`src/rtl/motor_pkg.sv`:
```
// motor_pkg: shared types and helpers for the multi-channel H-bridge controller.
//   state_e  - per-channel sequencing state (RUN, RAMP_DN, DEAD)
//   pwm_max  - last PWM counter value for a given duty width (2^w - 2)
package motor_pkg;

   typedef enum logic [1:0] {
      RUN     = 2'd0,
      RAMP_DN = 2'd1,
      DEAD    = 2'd2
   } state_e;

   // Counter wraps here so a duty of 2^w-1 holds the output constantly high.
   function automatic int unsigned pwm_max(input int unsigned dw);
      return (32'd1 << dw) - 32'd2;
   endfunction

endpackage

```
`src/rtl/motor_channel.sv`:
```
// motor_channel: one H-bridge channel. Slew-limits the applied duty, sequences
// direction reversal through ramp-down and a dead interval, and registers the
// PWM enable together with the IN1/IN2 direction pins.
// Build option: MOTOR_BRAKE_EN drives IN1=IN2=1 (brake) during the dead
// interval; without it both pins are 0 (coast).
//   clk, rst     - clock, synchronous active-low reset
//   en           - global enable; 0 clears applied duty and gates PWM
//   pe           - period-end strobe from the shared PWM counter
//   cnt          - shared PWM counter
//   dir, duty    - requested direction and duty
//   pwm_out      - registered PWM enable
//   in1, in2     - registered direction pins
//   busy         - registered, high while ramping down or dead
module motor_channel
   import motor_pkg::*;
#(
   parameter int unsigned DUTY_W       = 8,
   parameter int unsigned RAMP_STEP    = 16,
   parameter int unsigned DEAD_PERIODS = 2
) (
   input  logic              clk,
   input  logic              rst,
   input  logic              en,
   input  logic              pe,
   input  logic [DUTY_W-1:0] cnt,
   input  logic              dir,
   input  logic [DUTY_W-1:0] duty,
   output logic              pwm_out,
   output logic              in1,
   output logic              in2,
   output logic              busy
);

   localparam int unsigned DC_W = $clog2(DEAD_PERIODS + 1);

`ifdef MOTOR_BRAKE_EN
   localparam logic DEAD_LVL = 1'b1;
`else
   localparam logic DEAD_LVL = 1'b0;
`endif

   state_e            state;
   logic [DUTY_W-1:0] ad;
   logic              adir;
   logic [DC_W-1:0]   dead_cnt;

   logic [DUTY_W-1:0] up_diff, dn_diff;
   logic [DUTY_W-1:0] up_step, dn_step, rd_step;

   // Slew-limited step sizes toward the request and toward zero.
   always_comb begin
      up_diff = duty - ad;
      dn_diff = ad - duty;
      up_step = '0;
      dn_step = '0;
      if (duty > ad)
         up_step = (32'(up_diff) > RAMP_STEP) ? DUTY_W'(RAMP_STEP) : up_diff;
      if (ad > duty)
         dn_step = (32'(dn_diff) > RAMP_STEP) ? DUTY_W'(RAMP_STEP) : dn_diff;
      rd_step = (32'(ad) > RAMP_STEP) ? DUTY_W'(RAMP_STEP) : ad;
   end

   // Sequencer and output registers; applied values only move on period end.
   always_ff @(posedge clk) begin
      if (!rst) begin
         state    <= RUN;
         ad       <= '0;
         adir     <= 1'b0;
         dead_cnt <= '0;
         pwm_out  <= 1'b0;
         in1      <= 1'b1;
         in2      <= 1'b0;
         busy     <= 1'b0;
      end else begin
         pwm_out <= en && (cnt < ad);
         busy    <= (state != RUN);
         if (state == DEAD) begin
            in1 <= DEAD_LVL;
            in2 <= DEAD_LVL;
         end else begin
            in1 <= ~adir;
            in2 <= adir;
         end

         if (!en) begin
            // Sequencing frozen; a pending reversal resumes from ad = 0.
            ad <= '0;
         end else if (pe) begin
            unique case (state)
               RUN: begin
                  if (dir != adir) begin
                     if (ad == '0) begin
                        state    <= DEAD;
                        dead_cnt <= DC_W'(DEAD_PERIODS);
                     end else begin
                        state <= RAMP_DN;
                     end
                  end else begin
                     ad <= ad + up_step - dn_step;
                  end
               end
               RAMP_DN: begin
                  if (dir == adir) begin
                     state <= RUN;
                  end else begin
                     ad <= ad - rd_step;
                     if (ad == rd_step) begin
                        state    <= DEAD;
                        dead_cnt <= DC_W'(DEAD_PERIODS);
                     end
                  end
               end
               DEAD: begin
                  dead_cnt <= dead_cnt - DC_W'(1);
                  if (dead_cnt == DC_W'(1)) begin
                     state <= RUN;
                     adir  <= dir;
                  end
               end
               default: state <= RUN;
            endcase
         end
      end
   end

endmodule

```
`src/rtl/motor_drive_ctrl.sv`:
```
// motor_drive_ctrl: multi-channel H-bridge controller for L298-class drivers.
// Shared prescaler and PWM counter feed CHANNELS motor_channel instances.
// Build option: MOTOR_BRAKE_EN selects brake (IN1=IN2=1) instead of coast
// (IN1=IN2=0) during the reversal dead interval.
//   clk, rst    - 50 MHz clock, synchronous active-low reset
//   en          - global enable
//   dir         - requested direction per channel (0 fwd, 1 rev)
//   duty_cycle  - requested duty, channel k at [k*DUTY_W +: DUTY_W]
//   pwm_out     - per-channel PWM to ENx
//   in1, in2    - per-channel direction pins
//   busy        - per-channel, high during ramp-down or dead interval
//   led         - registered low byte of channel 0 duty request
module motor_drive_ctrl
   import motor_pkg::*;
#(
   parameter int unsigned CHANNELS     = 2,
   parameter int unsigned DUTY_W       = 8,
   parameter int unsigned PRESC        = 1960,
   parameter int unsigned RAMP_STEP    = 16,
   parameter int unsigned DEAD_PERIODS = 2
) (
   input  logic                       clk,
   input  logic                       rst,
   input  logic                       en,
   input  logic [CHANNELS-1:0]        dir,
   input  logic [CHANNELS*DUTY_W-1:0] duty_cycle,
   output logic [CHANNELS-1:0]        pwm_out,
   output logic [CHANNELS-1:0]        in1,
   output logic [CHANNELS-1:0]        in2,
   output logic [CHANNELS-1:0]        busy,
   output logic [7:0]                 led
);

   localparam int unsigned PW = (PRESC > 1) ? $clog2(PRESC) : 1;
   localparam logic [DUTY_W-1:0] CNT_MAX = DUTY_W'(pwm_max(DUTY_W));

   logic [PW-1:0]     pcnt;
   logic [DUTY_W-1:0] cnt;
   logic              tick_c;
   logic              pe_c;

   assign tick_c = (pcnt == PW'(PRESC - 1));
   assign pe_c   = tick_c && (cnt == CNT_MAX);

   // Shared prescaler, PWM counter and LED register.
   always_ff @(posedge clk) begin
      if (!rst) begin
         pcnt <= '0;
         cnt  <= '0;
         led  <= '0;
      end else begin
         pcnt <= tick_c ? '0 : pcnt + PW'(1);
         if (tick_c)
            cnt <= (cnt == CNT_MAX) ? '0 : cnt + DUTY_W'(1);
         led <= 8'(duty_cycle[DUTY_W-1:0]);
      end
   end

   for (genvar k = 0; k < CHANNELS; k++) begin : g_ch
      motor_channel #(
         .DUTY_W       (DUTY_W),
         .RAMP_STEP    (RAMP_STEP),
         .DEAD_PERIODS (DEAD_PERIODS)
      ) u_ch (
         .clk     (clk),
         .rst     (rst),
         .en      (en),
         .pe      (pe_c),
         .cnt     (cnt),
         .dir     (dir[k]),
         .duty    (duty_cycle[k*DUTY_W +: DUTY_W]),
         .pwm_out (pwm_out[k]),
         .in1     (in1[k]),
         .in2     (in2[k]),
         .busy    (busy[k])
      );
   end

endmodule

```
`config.mk`:
```
export PLATFORM = ihp-sg13g2
export DESIGN_NAME = motor_drive_ctrl
export DESIGN_NICKNAME = d
export VERILOG_FILES = /design/src/rtl/motor_pkg.sv /design/src/rtl/motor_channel.sv /design/src/rtl/motor_drive_ctrl.sv
export SDC_FILE = /design/constraint.sdc
export NUM_CORES = 1
export LEC_CHECK = 0
export BUFFER_PORTS_ARGS = -buffer_cell sg13g2_buf_2
export CORE_AREA = 18 18 173 176
export DETAILED_ROUTE_END_ITERATION = 16
export DIE_AREA = 0 0 191 194
export GPL_TIMING_DRIVEN = 0
export PLACE_DENSITY = 0.66
export SYNTH_ARGS = -nofsm -noshare
export SYNTH_HDL_FRONTEND = slang
export SYNTH_HIERARCHICAL = 1
export SYNTH_SLANG_ARGS = --single-unit
```
`constraint.sdc`:
```
create_clock -name clk -period 3.55 [get_ports clk]
set_input_delay 0.1775 -clock clk [delete_from_list [all_inputs] [get_ports clk]]
set_output_delay 0.1775 -clock clk [all_outputs]
set_load 0.01 [all_outputs]
```
=== Word-level counts from Yosys, hierarchy flattened ===
Index checks and enable logic that the tools add are counted.

* Bits in registers: 61
* Bits in latches: 0
* RAM bits: 0
* ROM bits: 0
* Bits of input ports: 21
* Output and inout port bits: 16
* Logic and storage cells: 140
* Memories: 0

* Add/subtract/negate cells: 14
* $mul: 0
* Div/mod/pow operators: 0
* Magnitude comparators: 12
* Equality and inequality tests: 28
* Shifts and indexed selects: 0
* Mux-type cells: 39
* Bitwise gates (word level): 3
* Reductions and logical operators: 25

{| class="wikitable"
|+ Operators with widths
! operator !! number
|-
| 8-bit 2-to-1 mux || 15
|-
| 8-bit subtractor || 8
|-
| 8-bit by 5-bit greater-than comparator with 1-bit output, second input constant || 6
|-
| 8-bit greater-than comparator || 4
|-
| 2-bit 2-to-1 mux || 16
|-
| 8-bit one-hot mux with 2 select lines || 2
|-
| 2-bit one-hot mux with 3 select lines || 4
|-
| 8-bit adder || 2
|-
| 8-bit equality test || 2
|-
| 8-bit zero test || 2
|-
| 8-bit < comparator || 2
|-
| 4-bit AND reduction || 4
|-
| 7-bit AND reduction || 2
|-
| 2-bit by 1-bit inequality test with 1-bit output, second input constant || 6
|-
| 2-bit inequality test, second input constant || 6
|-
| 11-bit by 1-bit adder with 11-bit output, second input constant || 1
|-
| 11-bit equality test, second input constant || 1
|-
| 5-bit AND reduction || 2
|-
| 8-bit by 1-bit adder with 8-bit output, second input constant || 1
|-
| 2-bit by 1-bit equality test with 1-bit output, second input constant || 4
|-
| 8-bit equality test, second input constant || 1
|-
| 2-bit nonzero test || 4
|-
| 3-bit by 1-bit inequality test with 1-bit output, second input constant || 2
|-
| 3-bit nonzero test || 2
|-
| 10 further kinds || 22
|}

=== Longest topological paths before layout ===
Gate-level depths: netlist of the first run.

* Depth in word-level cells: 8
* Mapped depth: 18
* Depth with buffers taken out: 14

=== Cells and area by module ===
The synthesis of the first run kept the hierarchy.

{| class="wikitable"
|+ By module, submodules not included
! module !! instances !! cells each !! area an instance (um2) !! sequential area each (um2)
|-
| motor_channel || 2 || 414 || 4,776.9 || 832.8
|-
| motor_drive_ctrl || 1 || 109 || 2,155.5 || 1,322.7
|}

=== Worst setup path after synthesis of the first run ===
No wires, ideal clock.

* Path kind: input to register
* Start: input port duty_cycle[0]
* End: register g_ch[0].u_ch.ad[6]
* Setup time: 126 ps
* Arrival: 2,402 ps
* Data required time: 3,424 ps
* Setup slack: 1,022 ps
* Cell stages on the path: 15
* Path buffers: 1
* Cell sequence: buf_16 > nor2b_2 > a221oi_1 > nor2_2 > nor4_2 > a221oi_1 > nor3_2 > nand4_1 > a221oi_1 > a21oi_2 > a21o_2 > and4_1 > or4_1 > a221oi_1 > a21oi_1

* Word-level cells in the longest chain between the ends: 8
* Elaborated cells on any way between the ends: 14
* Those cells by class: add/sub: 4; order compare: 4; mux: 6

{| class="wikitable"
|+ Ends and longest elaborated chain
! element !! RTL line !! RTL
|-
| start, declared || motor_drive_ctrl.sv:26 || <nowiki>input logic [CHANNELS*DUTY_W-1:0] duty_cycle,</nowiki>
|-
| 8-bit subtractor || motor_channel.sv:52 || <nowiki>up_diff = duty - ad;</nowiki>
|-
| 8-bit by 5-bit greater-than comparator with 1-bit output || motor_channel.sv:57 || <nowiki>up_step = (32'(up_diff) > RAMP_STEP) ? DUTY_W'(RAMP_STEP) : up_diff;</nowiki>
|-
| 8-bit 2-to-1 mux || motor_channel.sv:57 ||
|-
| 8-bit 2-to-1 mux || motor_channel.sv:56 || <nowiki>if (duty > ad)</nowiki>
|-
| 8-bit adder || motor_channel.sv:99 || <nowiki>ad <= ad + up_step - dn_step;</nowiki>
|-
| 8-bit subtractor * || motor_channel.sv:99 ||
|-
| 8-bit 2-to-1 mux * || motor_channel.sv:91 || <nowiki>if (dir != adir) begin</nowiki>
|-
| 8-bit one-hot mux with 2 select lines * || motor_channel.sv:89 || <nowiki>unique case (state)</nowiki>
|-
| end signal, assigned || motor_channel.sv:99 ||
|-
| end signal, assigned || motor_channel.sv:106 || <nowiki>ad <= ad - rd_step;</nowiki>
|-
| end, declared || motor_channel.sv:43 || <nowiki>logic [DUTY_W-1:0] ad;</nowiki>
|}

Every way passes the cells marked *; elsewhere a longest branch is shown, timed or not. The select of a mux whose other input is x is not followed.
A chain may end at the register's enable or synchronous reset.

=== Worst setup path in the final report of the first run ===
* Start: register g_ch[0].u_ch.ad[0]
* End: register g_ch[0].u_ch.ad[4]

* Word-level cells in the longest chain between the ends: 8
* Elaborated cells on any way between the ends: 18
* Those cells by class: add/sub: 5; order compare: 5; mux: 8

{| class="wikitable"
|+ Ends and longest elaborated chain
! element !! RTL line
|-
| 8-bit subtractor || motor_channel.sv:52
|-
| 8-bit by 5-bit greater-than comparator with 1-bit output || motor_channel.sv:57
|-
| 8-bit 2-to-1 mux || motor_channel.sv:57
|-
| 8-bit 2-to-1 mux || motor_channel.sv:56
|-
| 8-bit adder || motor_channel.sv:99
|-
| 8-bit subtractor || motor_channel.sv:99
|-
| 8-bit 2-to-1 mux || motor_channel.sv:91
|-
| 8-bit one-hot mux with 2 select lines * || motor_channel.sv:89
|}

Marks and branches as above.

==> reports/metrics.yaml, run 1 <==
ys.flop_type: "dfrbpq_1"
yosys-top-cells-count: "nor2_1 (88), nand2_1 (85), o21ai_1 (83)"
ys_ff_latch: 61
clkSinkCount: 61
dieArea_um2: 37100
netlist_instances: 937
muxShareOfSynthArea_pct: 1.55
drt_iter0_markers: 508
rrSetupSlack_ps: 200
r2r_end: "g_ch[0].u_ch/ad[4]"
io-pin-count: 37
synth_top_area_share_pct: 25.5
dr_wl_metal3_um: 11700
synth_compound_area_share_pct: 20.5
nets: 1126
final_core_util_pct: 56.9
hpwl_um: 19800
worstRegToRegCells: 20
clockBufferDepth: 2
n_antenna_cell: 0
drv_fanout: 1
synth.most_common_cell: "nor2_1"
synth-xor-area-share_pct: 5.33
power_per_cell_area_nw_per_um2: 151
drv_slew: 0
die_y_um: 194
ys_seq_area_share_pct: 25.5
clock_latency_ps: 300
synth_area_per_cell_um2: 12.5
fmax_ghz: 0.299
final_cells: 1106
path_class: "register to register"
grt_pass1_vias: 6969
setup_viol: 0
nWellTaps: 0
ir_drop_mv: 2.76
start_kind: "register"
synthSimpleGateAreaFrac_pct: 38.1
fillers: 1480
grt.overflow.total: 0
maxCapViolCount: 0
yosys_warnings: 5
cp_data_required_time_ps: 3720
synth_area_um2: 11700
wirelength_um: 24900
violations: "fanout limit"
min_period_over_period_pct: 94.3
worstMarginPinSlew_ps: 517
antenna_found_initial: 0
drt-pass1-iter-count: 4
synth_area_leaders: "dfrbpq_1 (26%), o21ai_1 (6.4%), nor2_1 (5.5%), nand2_1 (5.3%), a221oi_1 (5.0%)"
wl_metal2_um: 12300
track_usage_pct: 9.28
clk_pin_slew_ps: 30
wl_per_cell_um: 22.5
dieWidth_um: 191
critical_path.startpoint: "g_ch[0].u_ch/ad[0]"
tns_ps: 0
holdBufCountCts: 0
arrival_ps: 3520
drcViolationCount: 0
area_growth_pct: 16.5
grt_pass1_wl_um: 40800
cellLeakagePower_uw: 0.690
grt_max_degree: 17
ant_nets: 0
hold_violations: 0
cts_tree: "done"
ys_types: 40
vias: 7052
layout-drive-gt1-share_pct: 11.0
multi_input_area_um2: 7690
h-tree-depth: 4
period_needed_ps: 3350
regArea_um2: 2990
io_buffer_count: 31
clock_skew_ps: 7.50
viasPerCell: 6.38
start_util_pct: 48.9
synth_comb_area_leader: "simple AND/OR/NAND/NOR gates"
wl_metal4_um: 817
worst_setup_path_end_kind: "register"
crit_path_max_fanout: 8
outcome: "complete, but fails checks"
r2r-start: "g_ch[0].u_ch/ad[0]"
crit_path_end: "g_ch[0].u_ch/ad[4]"
slew_headroom_pct: 79.4
clockRootBuffer: "buf_8"
cts_made_buffers: 17
hold_path_class: "input pin to register"
rows: 41
placedCellCount: 1072
yosys.area.top_type: "dfrbpq_1"
core_um2: 24000
gp_congestion: 0.503
## registers in the layout, summed over array words and instances (netlist names)
register            flops
g_ch.u_ch/ad           16
g_ch.u_ch/in1           2
g_ch.u_ch/busy          2
g_ch.u_ch/state         4
g_ch.u_ch/in2           2
g_ch.u_ch/dead_cnt      4
cnt                     8
g_ch.u_ch/pwm_out       2
g_ch.u_ch/adir          2
pcnt                   11
led                     8
## final cells by class
type                            instances  share of cell area, %
Timing Repair Buffer                   91                   5.33
Tie cell                               61                   3.25
Inverter                               48                   1.92
Multi-Input combinational cell        760                   56.4
Clock inverter                          3                  0.120
Buffer                                 65                   5.59
Sequential cell                        61                   21.9
Clock buffer                           17                   5.49
## through the flow
step                      hold WS [ps]  setup slack, ps  instance area [um2]  power [uW]
after floorplan                    268             1020                12100        1080
final                             43.9              202                13600        2060
after CTS                         26.0              240                13500        2080
after detailed placement           299              118                12700        1120
after global routing              20.8            -42.4                13600        2130
after global placement             293              325                12400        1120
## kinds of logic after synthesis
group                     count (synthesis)
AOI/OAI and AO/OA                       228
buffers and inverters                   113
muxes                                    10
DFF                                      61
and+or+nand+nor                         479
other                                     3
xor gates and xnor gates                 43
## cells in the final DEF (no fill, tap or decap), types with 6 or more instances in the layout
| master | Yosys | final |
|---|---|---|
| nor4_1 | 17 | 16 |
| nand4_1 | 21 | 21 |
| dfrbpq_1 | 61 | 61 |
| buf_4 | 16 | 17 |
| nor2b_1 | 39 | 38 |
| and3_1 | 16 | 16 |
| or4_1 | 12 | 12 |
| nand3b_1 | 6 | 6 |
| nand3_1 | 36 | 36 |
| buf_2 | 18 | 51 |
| buf_1 | 25 | 82 |
| inv_1 | 48 | 51 |
| nor3_1 | 41 | 41 |
| a221oi_1 | 40 | 40 |
| or3_1 | 9 | 9 |
| nor2_1 | 88 | 88 |
| nand2_1 | 85 | 85 |
| xnor2_1 | 27 | 27 |
| and4_1 | 7 | 7 |
| a21oi_1 | 63 | 63 |
| or2_1 | 8 | 8 |
| a21o_1 | 12 | 12 |
| nand2b_1 | 38 | 38 |
| and2_1 | 33 | 33 |
| tiehi | 3 | 61 |
| buf_16 | 2 | 18 |
| o21ai_1 | 83 | 83 |
| a22oi_1 | 24 | 24 |
| nor4_2 | 6 | 7 |
| xor2_1 | 16 | 16 |
| mux2_1 | 10 | 10 |
## routing by layer
layer   vias up  global-route usage (%)  part of all wire (%)
Metal3      184                    15.8                    47
Metal5        -                       0                  0.25
Metal1     3648                       -                     -
Metal4        6                  0.0983                   3.3
Metal2     3214                    21.9                    49
## how the worst min path moves through the flow
| stage | start | endpoint | depth (start not counted) |
|---|---|---|---|
| 2_1_floorplan | pcnt[0] | pcnt[0] | 1 |
| 3_3_place_gp | pcnt[0] | pcnt[0] | 1 |
| 3_5_place_dp | pcnt[0] | pcnt[0] | 1 |
| 4_1_cts | duty_cycle[2] | led[2] | 2 |
| 5_1_grt | duty_cycle[2] | led[2] | 2 |
| 6_report | duty_cycle[5] | led[5] | 2 |
## report_power, final
group | switching, uW | total (uW) | internal (uW)
logic | 113 | 188 | 74.2
registers | 2.09 | 937 | 935
clock network | 262 | 938 | 676
total | 377 | 2060 | 1680
## critical path, cell delays in order (launching register included)
cell	delay, ps
dfrbpq_1	180
buf_8	80
buf_1	170
nor2b_2	120
a21oi_1	170
a221oi_1	190
buf_2	140
buf_1	90
o21ai_1	100
nor4_1	240
or2_2	160
buf_2	90
buf_1	160
a22oi_1	160
a221oi_1	190
nand3_1	210
a21o_2	220
a22oi_1	200
xor2_1	180
a22oi_1	100
a21oi_2	90
## what timing repair did
item | CTS | global route
gates resized for setup | 0 | 2
endpoints found under the setup margin | 0 | 7
endpoints found under the hold margin | 0 | 0
setup buffers | 0 | 14
(Power assumes the default switching activity.)
==> run 2: changes to the inputs <==
- PLACE_DENSITY: 0.66 -> unset
- PLACE_DENSITY_LB_ADDON: unset -> 0.08
==> reports/metrics.yaml, run 2 (same netlist as run 1, synthesis figures left out) <==
outcome: "complete, but fails checks"
violations: "fanout limit"
tns_ps: 0
drv_slew: 0
final_area_um2: 13600
antenna_found_initial: 0
final_common_cell: "nor2_1"
cellLeakagePower_uw: 0.705
dieArea_um2: 37100
hold_path_class: "input pin to register"
final_cells: 1102
slew_headroom_pct: 79.6
io-pin-count: 37
clockBufferDepth: 2
min_path_cells: 2
fillers: 1428
track_usage_pct: 9.30
worstMarginPinSlew_ps: 512
wl_per_cell_um: 22.7
clk_pin_slew_ps: 30
cpMaxStageDelayCell: "a221oi_1"
ir_drop_mv: 7.89
start_util_pct: 48.9
ant_nets: 0
nets: 1122
holdBufCountCts: 0
power_per_cell_area_nw_per_um2: 152
rows: 41
drt_iter0_markers: 549
start_kind: "register"
regArea_um2: 2990
path_class: "register to register"
clockRootBuffer: "buf_8"
grt_pass1_wl_um: 40800
rsz0062_at_grt: "false"
multi_input_area_um2: 7680
hpwl_um: 19900
crit_path_max_fanout: 8
largest_register_ffs: 16
grt_max_degree: 17
core_um2: 24000
regMostFlops: "g_ch.u_ch/ad"
final_cell_mix: "nor2_1 (88), nand2_1 (85), o21ai_1 (83), buf_1 (81), a21oi_1 (63)"
reg_top3: "g_ch.u_ch/ad: 16 flops, pcnt: 11 flops"
worst_setup_path_end_kind: "register"
grt.overflow.total: 0
drcViolationCount: 0
period_needed_ps: 3350
n_antenna_cell: 0
fmax_ghz: 0.299
layout-drive-gt1-share_pct: 10.7
viasPerCell: 6.33
wirelength_um: 25100
arrival_ps: 3520
h-tree-depth: 4
gp_congestion: 0.487
placed_area_um2: 12700
clkSinkCount: 61
cts_made_buffers: 17
grt_pass1_vias: 6922
use_metal4_pct: 0.135
setup_viol: 0
cp_common_cell: "a22oi_1"
path_cells: "buf_8 -> buf_1 -> nor2b_2 -> a21oi_1 -> a221oi_1 -> o21ai_1 -> nor4_1 -> or2_2 -> buf_2 -> buf_1 -> a22oi_1 -> a221oi_1 -> nand3_1 -> a21o_2 -> a22oi_1 -> xor2_1 -> a22oi_1 -> a21oi_2"
die_y_um: 194
cts_tree: "done"
clock_latency_ps: 300
vias: 6981
clock_skew_ps: 6.12
drt-pass1-iter-count: 5
slowest_delay_ps: 340
nWellTaps: 0
placedCellCount: 1072
cp.depth: 18
drv_fanout: 1
dieWidth_um: 191
globalRoutemetal2Util_pct: 22.1
min_period_over_period_pct: 94.3
use_metal3_pct: 15.7
top_usage_layer: "Metal2"
hold_violations: 0
worstRegToRegCells: 18
critPathBufInv: 4
maxCapViolCount: 0
cp_data_required_time_ps: 3720
crit_family: "compound AO/OA/AOI/OAI gates"
area_growth_pct: 16.0
io_buffer_count: 31
run 2: metal layers:
metal	part of all wire (%)	vias to the layer above	wire (um)
Metal4	3.8	0	952
Metal2	48	3174	12100
Metal3	48	184	12000
Metal5	0	-	0
Metal1	-	3623	-
run 2: metrics by stage:
step	setup WS, ps	power [uW]	hold WS [ps]	utilization, %
2_1_floorplan	1020	1080	268	-
3_3_place_gp	336	1120	296	51.8
3_5_place_dp	83.8	1130	294	53.2
4_1_cts	193	2070	23.8	56.4
5_1_grt	11.2	2130	17.2	56.7
6_report	202	2060	40.9	56.7
run 2: repair_timing:
action,4_1_cts,5_1_grt
setup buffers,0,10
endpoints found under the setup margin,0,6
resized for setup,0,1
run 2: cell type report:
class | count | share of cell area (%)
clock inverter | 3 | 0.120
inverter | 48 | 1.92
buffer | 65 | 5.61
clock buffer | 17 | 5.51
sequential | 61 | 22.0
tie | 61 | 3.26
multi-input combinational | 760 | 56.5
timing repair buffer | 87 | 5.06
run 2: path summary, 6_finish.rpt:
kind / from / to / slack (ps)
max: g_ch[1].u_ch/ad[0] / g_ch[1].u_ch/ad[4] / 200
min reg2reg: g_ch[1].u_ch/adir / g_ch[1].u_ch/in2 / 300
max reg2reg: g_ch[1].u_ch/ad[0] / g_ch[1].u_ch/ad[4] / 200
min: duty_cycle[5] / led[5] / 40
run 2: power by group:
part           total [uW]  switching [uW]  internal [uW]
logic                 187             114           73.1
registers             937            2.15            935
clock network         936             260            676
total                2060             376           1680
